### src/rtl/cpu_pkg.sv
// Shared CPU datapath constants: default widths and the hard-wired zero register.
package cpu_pkg;
  localparam int          DEF_DATA_W = 32;
  localparam int          DEF_ADDR_W = 5;
  localparam int          ZERO_REG   = 0;
  localparam logic [15:0] STALL_MAX  = 16'hFFFF;
endpackage

### src/rtl/bypass_mux.sv
// Write-back forwarding for one source operand; register 0 is never forwarded.
module bypass_mux
  import cpu_pkg::*;
#(
  parameter int DATA_W = DEF_DATA_W,
  parameter int ADDR_W = DEF_ADDR_W
) (
  input  logic [ADDR_W-1:0] addr,
  input  logic [DATA_W-1:0] bus,
  input  logic              wb_RegWr,
  input  logic [ADDR_W-1:0] wb_RW,
  input  logic [DATA_W-1:0] wb_BusW,
  output logic [DATA_W-1:0] out
);
  logic fwd;

  always_comb begin
    fwd = wb_RegWr && (wb_RW == addr) && (addr != ADDR_W'(ZERO_REG));
    out = fwd ? wb_BusW : bus;
  end
endmodule

### src/rtl/operand_fetch_stage.sv
// Operand fetch pipeline register with write-back bypass, load-use interlock and flush.
module operand_fetch_stage
  import cpu_pkg::*;
#(
  parameter int DATA_W = DEF_DATA_W,
  parameter int ADDR_W = DEF_ADDR_W
) (
  input  logic              Clk,
  input  logic              Rst,
  input  logic              in_valid,
  output logic              in_ready,
  input  logic [ADDR_W-1:0] RA,
  input  logic [ADDR_W-1:0] RB,
  input  logic [ADDR_W-1:0] in_dst,
  input  logic              in_is_load,
  input  logic [DATA_W-1:0] BusA,
  input  logic [DATA_W-1:0] BusB,
  input  logic              wb_RegWr,
  input  logic [ADDR_W-1:0] wb_RW,
  input  logic [DATA_W-1:0] wb_BusW,
  input  logic              flush,
  output logic              out_valid,
  input  logic              out_ready,
  output logic [DATA_W-1:0] OpA,
  output logic [DATA_W-1:0] OpB,
  output logic [ADDR_W-1:0] out_dst,
  output logic              out_is_load,
  output logic [15:0]       stall_count
);
  logic [1:0][ADDR_W-1:0] srcAddr;
  logic [1:0][DATA_W-1:0] srcBus;
  logic [1:0][DATA_W-1:0] fwdOp;
  logic                   hazard;
  logic                   accept;

  assign srcAddr = {RB, RA};
  assign srcBus  = {BusB, BusA};

  for (genvar i = 0; i < 2; i++) begin : g_byp
    bypass_mux #(.DATA_W(DATA_W), .ADDR_W(ADDR_W)) u_byp (
      .addr     (srcAddr[i]),
      .bus      (srcBus[i]),
      .wb_RegWr (wb_RegWr),
      .wb_RW    (wb_RW),
      .wb_BusW  (wb_BusW),
      .out      (fwdOp[i])
    );
  end

  // A load still in this register cannot feed a dependent instruction; hold it back one cycle.
  always_comb begin
    hazard   = in_valid && out_valid && out_is_load &&
               (out_dst != ADDR_W'(ZERO_REG)) &&
               ((out_dst == RA) || (out_dst == RB));
    in_ready = (!out_valid || out_ready) && !hazard && !flush;
    accept   = in_valid && in_ready;
  end

  always_ff @(posedge Clk or posedge Rst) begin
    if (Rst) begin
      out_valid   <= 1'b0;
      OpA         <= '0;
      OpB         <= '0;
      out_dst     <= '0;
      out_is_load <= 1'b0;
      stall_count <= '0;
    end else begin
      if (hazard && (stall_count != STALL_MAX))
        stall_count <= stall_count + 16'd1;

      if (flush) begin
        out_valid <= 1'b0;
      end else if (accept) begin
        out_valid   <= 1'b1;
        OpA         <= fwdOp[0];
        OpB         <= fwdOp[1];
        out_dst     <= in_dst;
        out_is_load <= in_is_load;
      end else if (out_valid && out_ready) begin
        out_valid <= 1'b0;
      end
    end
  end
endmodule
### config.mk
export PLATFORM = asap7
export DESIGN_NAME = operand_fetch_stage
export DESIGN_NICKNAME = d
export VERILOG_FILES = /design/src/rtl/cpu_pkg.sv /design/src/rtl/bypass_mux.sv /design/src/rtl/operand_fetch_stage.sv
export SDC_FILE = /design/constraint.sdc
export NUM_CORES = 1
export LEC_CHECK = 0
export BUFFER_PORTS_ARGS = -buffer_cell BUFx2_ASAP7_75t_R
export CORE_MARGIN = 1
export CORE_UTILIZATION = 53
export CORNER = BC
export CTS_CLUSTER_DIAMETER = 15
export DETAILED_ROUTE_END_ITERATION = 7
export PLACE_DENSITY = 0.83
export SLEW_MARGIN = 30
export SYNTH_ARGS = -nofsm -noshare
export SYNTH_HDL_FRONTEND = slang
export SYNTH_SLANG_ARGS = --single-unit
### constraint.sdc
# times in ps, capacitances in fF
create_clock -name Clk -period 266 [get_ports Clk]
set_input_delay 39.9 -clock Clk [delete_from_list [all_inputs] [get_ports Clk]]
set_output_delay 39.9 -clock Clk [all_outputs]
set_load 0.5 [all_outputs]
==> impl_metrics.toml, run 1 <==
[clock_tree]
clockBufferDepth = 2
cts_tree = "built"
cts-root-buf = "BUFx4"
insertion_delay_ps = 48
path_clk_slew_ps = 19
hold_buffers = 0
htree_levels = 3
clkSinkCount = 87
cts_buffers = 9

[worst_setup_path]
slowest_delay_ps = 54
cp_top_family = "flip-flops"
cp_slowest_cell = "DFFASRHQNx1"
crit_path_end_kind = "output pin"
crit_path_start_kind = "flip-flop"
worstPathArrival_ps = 216
cp_max_fo = 4
crit_type = "reg2out"
path_cells = "XNOR2x2 > OR5x1 > AOI21x1 > OR3x1 > INVx1 > BUFx3"
critPathBufInv = 2
crit_required_ps = 226

[final_layout]
final_common_cell = "BUFx2"
mostFrequentLayoutCells = "211 x BUFx2, 132 x AOI21x1, 97 x INVx1"
finalNonFillerCells = 963
nFillCells = 757
antenna_cells = 0
syn2layout_area_growth_pct = 27.48
drive_above_1_share_pct = 40.55
fin_nets = 993
register_area_um2 = 32.98
multi_input_area_um2 = 39.44

[sta]
slew_headroom_pct = 71.21
hold_viol = 0
worstMarginPinSlew_ps = 92.12
final_max_slew_viol_count = 0
fin_worst_skew_ps = 3.113
rsz0062_at_grt = "no"
setup_viol = 0
min_period_ps = 255.8
period_share_pct = 96.15
fmaxAchievable_mhz = 3910

[die]
rows = 45
die_x_um = 14.32
die-area_um2 = 205.0
start_util_pct = 54.01
core_area_um2 = 148.9
die_h_um = 14.32
pin_count = 211

[synth]
netlist_top_cells_area = "DFFASRHQNx1 41%, AOI21x1 19%, OA21x2 9.1%, AND4x1 8.6%, INVx1 5.3%"
yosysWarnings = 1
synth-seq-cells = 87
synth_area_leader_cell = "DFFASRHQNx1"
syn_area_per_cell_um2 = 0.1361
synth_top_area_share_pct = 41.00
ys_types = 21
synth_cells = 591
ys_seq_area_share_pct = 41.00
syn_area_um2 = 80.44

[routing]
first_pass_iters = 4
m3_length_mm = 1.008
wl_m2_um = 692
via_per_inst = 7.255
vias = 6987
route.detailed.drc = 0
wl_m4_um = 292
wl_per_cell_um = 2.193
drtAntennaViolNets = 0
drt-total-wl_mm = 2.112
drtIter0Drc = 128

[grt]
grt_pass1_vias = 6722
grt_max_degree = 52
grt_overflow = 0
grt_pass1_wl_mm = 3.362
grtUsageTotal_pct = 12.63

[placement]
place_hpwl_mm = 1.618
io_buffers = 210
gp_congestion = 0.5907
dpl.cell_count = 948

[flow_run]
maxCapViolCount = 0

[min_path]
hp-class = "in2reg"

[power_and_ir_drop]
total_leakage_power_nw = 53.09
ir_drop_uv = 3757
power.density_mw_per_mm2 = 13630
power_w = 0.001398

[run_status]
status = "finished clean"
## logic make-up (layout without fill, tap and decap cells)
| family | Yosys count | in the layout | synth area share [%] |
|---|---|---|---|
| AOI/OAI and AO/OA | 214 | 214 | 29.44 |
| xor gates and xnor gates | 27 | 27 | 5.401 |
| buffers and inverters | 149 | 345 | 10.01 |
| DFF | 87 | 87 | 41.00 |
| other | 1 | 87 | 0.05438 |
| and+or+nand+nor | 113 | 113 | 14.10 |
## worst paths after layout
check,cells after the start,to,start,slack (ps)
worst max-delay path,6,in_ready,out_dst[0],10
worst min-delay path,3,OpB[24],BusB[24],4
worst max register to register,8,OpA[16],out_dst[0],14
worst min register to register,1,stall_count[11],stall_count[11],43
max in group asynchronous,3,OpA[16],Rst,190
min in group asynchronous,2,stall_count[4],Rst,8
## worst register-to-register path, delay by kind of cell, from the launching register on
kind | cells | stage delay [ps]
AOI/OAI and AO/OA | 3 | 55
xor gates and xnor gates | 1 | 29
buffers and inverters | 3 | 70
DFF | 1 | 54
and+or+nand+nor | 1 | 37
## sequential cells by signal (all words and copies together) (netlist names)
signal and count:
out_is_load 1, out_valid 1, OpB 32, OpA 32, out_dst 5, stall_count 16
## routing by layer
metal  vias to the layer above  track usage, %
M7                           -               0
M6                           0               0
M5                           2           5.241
M4                         136           4.226
M3                         688           24.46
M2                        3661           28.12
M1                        2500               -
## metrics by stage
step	instance area [um2]	setup slack (ps)	TNS [ps]	hold WS, ps	utilization (%)
floorplan	84.20	46.47	0	40.11	-
global placement	100.8	32.74	0	41.67	67.68
detailed placement	100.8	29.60	0	42.81	67.68
global route	102.5	3.555	0	1.859	68.85
finish	102.5	10.25	0	4.182	68.85
CTS	102.7	-0.2229	-0.2229	2.902	68.95
## synthesized netlist by cell type
master and count:
AOI21x1 132, INVx1 98, DFFASRHQNx1 87, OA21x2 72, AND4x1 68, BUFx2 50
XNOR2x2 26, OR3x1 12, AO21x1 8, NOR2x1 8, OR4x1 6, AND3x1 5
AND5x1 4, OR5x1 4, OR2x2 3, NAND3x1 2, OA211x2 2, AND2x2 1
BUFx4f 1, TIEHIx1 1, XNOR2x1 1
## power by group
group          switching [W]  leakage, nW  internal [W]
registers          0.0000577         10.7      0.000534
clock network       0.000157         1.30      0.000149
logic               0.000237         41.1      0.000262
total               0.000452         53.1      0.000946
## final cells by class
cell class,instances,share of cell area (%)
clock buffer,14,1.607
inverter,98,4.195
multi-input combinational,354,38.46
sequential,87,32.16
tap,90,2.559
tie,87,3.711
timing repair buffer,233,17.30
## timing repair
item	CTS	global route
setup buffers	2	0
endpoints found under the setup margin	1	1
resized for setup	2	0
pin swaps	7	4
gates cloned	0	0
Power figures use the tool's default switching activity.
==> inputs of run 2 (changes only) <==
==> constraint.sdc (replaced) <==
# times in ps, capacitances in fF
create_clock -name Clk -period 266 [get_ports Clk]
set_input_delay 13.3 -clock Clk [delete_from_list [all_inputs] [get_ports Clk]]
set_output_delay 13.3 -clock Clk [all_outputs]
set_load 0.5 [all_outputs]
==> run 2 against run 1 <==
First-iteration DRC count rose by 66%. Critical path type is now reg2reg. Via count is 22% higher. Largest power group is now combinational cells. Final cell count rose by 28%. Critical path depth grew 1. Sequential share of layout area decreased by 5.3 points. Global-route usage increased by 2.3 points. Core utilization up 14 points. Worst setup slack lost 3.4 ps. Fmax shrank 1.3%.
==> impl_metrics.toml, run 2 (synthesis results as in run 1) <==
[die]
pin_count = 211
die_h_um = 14.32
core_area_um2 = 148.9
rows = 45
die-area_um2 = 205.0
die_x_um = 14.32
start_util_pct = 54.01

[clock_tree]
clkSinkCount = 87
insertion_delay_ps = 48
cts-root-buf = "BUFx4"
htree_levels = 3
clockBufferDepth = 2
cts_buffers = 9
path_clk_slew_ps = 18
cts_tree = "built"

[sta]
timing.hold.ws_ps = 1.605
min_period_ps = 259.2
setup_ws_ps = 6.809
fmaxAchievable_mhz = 3858
period_share_pct = 97.44
slew_headroom_pct = 62.57
final_max_slew_viol_count = 0
fin_worst_skew_ps = 2.999
setup_viol = 0
hold_viol = 0
worstMarginPinSlew_ps = 119.8
rsz0062_at_grt = "yes"

[routing]
drt-total-wl_mm = 2.636
wl_per_cell_um = 2.131
first_pass_iters = 4
via_per_inst = 6.884
vias = 8515
drtAntennaViolNets = 0
drtIter0Drc = 212
route.detailed.drc = 0

[worst_setup_path]
crit_path_frequent_cell = "AOI21x1"
cp.depth = 7
crit_path_end_kind = "flip-flop"
cp_max_fo = 20
cp_slowest_cell = "DFFASRHQNx1"
cp-endpoint = "OpA[2]"
slowest_delay_ps = 53
critPathBufInv = 2
path_cells = "XNOR2x2 > OR5x1 > AOI21x1 > NOR2x2 > BUFx6f > AOI21x1 > BUFx2"
crit_type = "reg2reg"
crit_required_ps = 301
worstReg2RegStart = "out_dst[1]"
r2r_cells = 7
cp_top_family = "simple AND/OR/NAND/NOR gates"
crit_path_start_kind = "flip-flop"
reg2reg_to = "OpA[2]"
worstPathArrival_ps = 294
critical_path.startpoint = "out_dst[1]"
r2r_slack_ps = 7

[placement]
io_buffers = 210
gp_congestion = 0.5905
place_hpwl_mm = 1.627
post-place-ws_ps = 17.10

[power_and_ir_drop]
power.density_mw_per_mm2 = 12970
switching_power_w = 0.0005090
pwr-share-seq_pct = 37.3
ir_drop_uv = 4291
total_leakage_power_nw = 65.94
pwr-share-clk_pct = 22.3
power_frac_comb_pct = 40.4
power_w = 0.001594
p_int_w = 0.001085
switching_share_pct = 31.94

[grt]
grtUsageTotal_pct = 14.91
grt_overflow = 0
grt_pass1_wl_mm = 3.947
grt_max_degree = 52
grt_pass1_vias = 7962

[final_layout]
drive_above_1_share_pct = 54.75
final_common_cell = "BUFx2"
fin_nets = 1265
top_regs = "OpA (32), OpB (32), stall_count (16)"
antenna_cells = 0
syn2layout_area_growth_pct = 52.73
mostFrequentLayoutCells = "479 x BUFx2, 132 x AOI21x1, 97 x INVx1"

[flow_run]
maxCapViolCount = 0

[run_status]
status = "finished clean"

[min_path]
hp-class = "in2async"
## run 2: cell count changes in the layout (fill, tap and decap cells not counted), sizes merged
cell and change:
BUF +273, INV +1
## run 2: cell type report
class / instances / area (um2)
fillers: 591 / 26.08
well taps: 90 / 2.624
tie cells: 87 / 3.805
inverters: 98 / 4.301
flip-flops and latches: 87 / 32.98
repair buffers: 505 / 37.65
multi-input cells: 354 / 39.44
clock buffers: 15 / 1.983
clock inverters: 1 / 0.07290
## run 2: worst min-delay path by stage
stage	cells past startpoint	to	from	slack [ps]
final	4	OpB[19]	Rst	2
after CTS	3	OpA[27]	BusA[27]	-23
after detailed placement	3	OpB[26]	BusB[26]	30
after floorplan	2	OpA[0]	BusA[0]	17
after global placement	3	OpB[25]	BusB[25]	30
after global routing	4	out_dst[0]	in_dst[0]	0.4
## run 2: repair_timing
| item | 4_1_cts | 5_1_grt |
|---|---|---|
| setup buffers | 0 | 4 |
| hold endpoints to repair | 158 | 65 |
| cloned | 2 | 0 |
| resized for setup | 2 | 2 |
| pin swaps | 1 | 1 |
| hold buffers | 196 | 72 |
| setup endpoints to repair | 1 | 33 |
## run 2: layer usage
metal	vias to the layer above	global-route usage [%]	wire length, um
M6	0	0	1
M3	897	30.59	1361
M1	3047	-	-
M4	135	4.799	362
M7	-	0	0
M5	2	5.480	128
M2	4434	32.01	783
## run 2: power groups by stage
| stage | registers [W] | logic [W] | clock network [W] |
|---|---|---|---|
| detailed placement | 0.000604 | 0.000498 | 0 |
| CTS | 0.000592 | 0.000597 | 0.000354 |
| floorplan | 0.000597 | 0.000327 | 0 |
| global route | 0.000598 | 0.000668 | 0.000370 |
| global placement | 0.000602 | 0.000489 | 0 |
| finish | 0.000595 | 0.000643 | 0.000355 |
## run 2: metrics by stage
| step | instance area, um2 | setup TNS [ps] | util, % | std cells |
|---|---|---|---|---|
| finish | 122.9 | 0 | 82.49 | 1237 |
| global route | 122.9 | -2.471 | 82.49 | 1237 |
| CTS | 117.2 | 0 | 78.69 | 1161 |
| detailed placement | 100.6 | 0 | 67.54 | 947 |
| global placement | 100.6 | 0 | 67.54 | 947 |
| floorplan | 84.20 | 0 | - | 677 |
## run 2: worst reg2reg max path: stages (launching register included)
cell,delay [ps]
DFFASRHQNx1,53
XNOR2x2,30
OR5x1,38
AOI21x1,20
NOR2x2,41
BUFx6f,37
AOI21x1,14
BUFx2,15
==> inputs of run 3 (changes only) <==
==> constraint.sdc (replaced) <==
# times in ps, capacitances in fF
create_clock -name Clk -period 266 [get_ports Clk]
set_input_delay 13.3 -clock Clk [delete_from_list [all_inputs] [get_ports Clk]]
set_output_delay 13.3 -clock Clk [all_outputs]
set_load 10 [all_outputs]
==> run 3 against run 2 <==
Worst hold slack gained 2.0 ps. Sequential power is essentially flat. Critical endpoint is now in_ready. Largest power group unchanged. Design area grew 0.34%. Non-clock buffer count grew 4. Combinational power grew 45%. Critical path type is now reg2out. Worst setup slack lost 3.1 ps.
==> impl_metrics.toml, run 3 (synthesis results as in run 1) <==
[clock_tree]
insertion_delay_ps = 48
cts_tree = "built"
clkSinkCount = 87
htree_levels = 3
cts-root-buf = "BUFx4"
cts_buffers = 9
path_clk_slew_ps = 19
clockBufferDepth = 2

[grt]
grt_pass1_vias = 8085
grtUsageTotal_pct = 14.70
grt_pass1_wl_mm = 3.936
grt_overflow = 0
grt_max_degree = 45

[die]
core_area_um2 = 148.9
rows = 45
die_h_um = 14.32
die-area_um2 = 205.0
pin_count = 211
die_x_um = 14.32
start_util_pct = 54.01

[sta]
min_period_ps = 262.3
setup_viol = 0
period_share_pct = 98.61
rsz0062_at_grt = "yes"
timing.hold.ws_ps = 3.625
worstMarginPinSlew_ps = 120.5
hold_viol = 0
slew_headroom_pct = 62.33
fin_worst_skew_ps = 3.280
setup_ws_ps = 3.699
fmaxAchievable_mhz = 3812
final_max_slew_viol_count = 0

[worst_setup_path]
worstPathArrival_ps = 249
crit_path_start_kind = "flip-flop"
crit_required_ps = 253
cp_max_fo = 12
crit_type = "reg2out"
crit_path_end_kind = "output pin"

[final_layout]
mostFrequentLayoutCells = "480 x BUFx2, 132 x AOI21x1, 97 x INVx1"
antenna_cells = 0
finalInstanceArea_um2 = 123.3
final_common_cell = "BUFx2"
fin_nets = 1269
post-route-util_pct = 82.77
nFillCells = 575
drive_above_1_share_pct = 54.91
top_regs = "OpA (32), OpB (32), stall_count (16)"
syn2layout_area_growth_pct = 53.25

[flow_run]
maxCapViolCount = 0

[run_status]
status = "finished clean"

[routing]
drtAntennaViolNets = 0
vias = 8534
route.detailed.drc = 0
via_per_inst = 6.877
drtIter0Drc = 215
first_pass_iters = 4
wl_per_cell_um = 2.149
drt-total-wl_mm = 2.667

[placement]
post-place-ws_ps = 25.91
place_hpwl_mm = 1.626
placed_area_um2 = 100.6
gp_congestion = 0.5875
io_buffers = 210

[power_and_ir_drop]
power_w = 0.001883
power.density_mw_per_mm2 = 15270
ir_drop_uv = 4091
total_leakage_power_nw = 66.29

[min_path]
hp-class = "in2reg"
run 3: cell count changes in the layout (fill, tap and decap cells not counted), sizes merged:
cell  previous run  this run
BUF            520       524
run 3: critical path, cell delays in order (launching register included):
cell,delay [ps]
DFFASRHQNx1,55
XNOR2x2,28
OR5x1,37
AOI21x1,17
BUFx10,23
OR3x1,13
INVx1,8
BUFx6f,17
run 3: layout make-up:
type,count,area (um2),share of cell area (%)
Multi-Input combinational cell,354,39.44,31.99
Timing Repair Buffer,509,38.07,30.88
Tap cell,90,2.624,2.129
Clock inverter,1,0.07290,0.05914
Tie cell,87,3.805,3.087
Inverter,98,4.301,3.489
Clock buffer,15,1.983,1.609
Sequential cell,87,32.98,26.75
run 3: power breakdown:
part	leakage [nW]	total [W]	internal [W]	switching [W]
Clock	1.69	0.000356	0.000188	0.000168
Sequential	10.7	0.000595	0.000534	0.0000609
Combinational	53.9	0.000931	0.000373	0.000558
Total	66.3	0.00188	0.00110	0.000787
run 3: repair_timing:
item                       CTS  global route
pin swaps                    1             9
gates cloned                 1             1
setup buffers                1             5
hold buffers               196            74
setup endpoints to repair    1            25
gates resized for setup      2             3
hold endpoints to repair   147            62
run 3: metrics by stage:
step                TNS [ps]  instances
global placement           0        947
detailed placement         0        947
floorplan                  0        677
global route          -5.811       1241
finish                     0       1241
CTS                        0       1161
run 3: worst paths after layout:
path	start	to	slack, ps	cells after the start
hold / removal	in_is_load	out_is_load	4	4
setup / recovery	out_dst[3]	in_ready	4	7
min in group asynchronous	Rst	stall_count[3]	16	5
setup reg to reg	out_dst[3]	OpA[5]	16	8
hold reg to reg	stall_count[11]	stall_count[11]	43	1
max in group asynchronous	Rst	OpB[25]	219	5
run 3: layer usage:
metal	wire (um)	part of all wire (%)	GRT usage (%)
M4	383	14	4.283
M7	0	0	0
M3	1384	52	30.56
M2	768	29	30.95
M6	0	0	0
M5	131	4.9	5.978
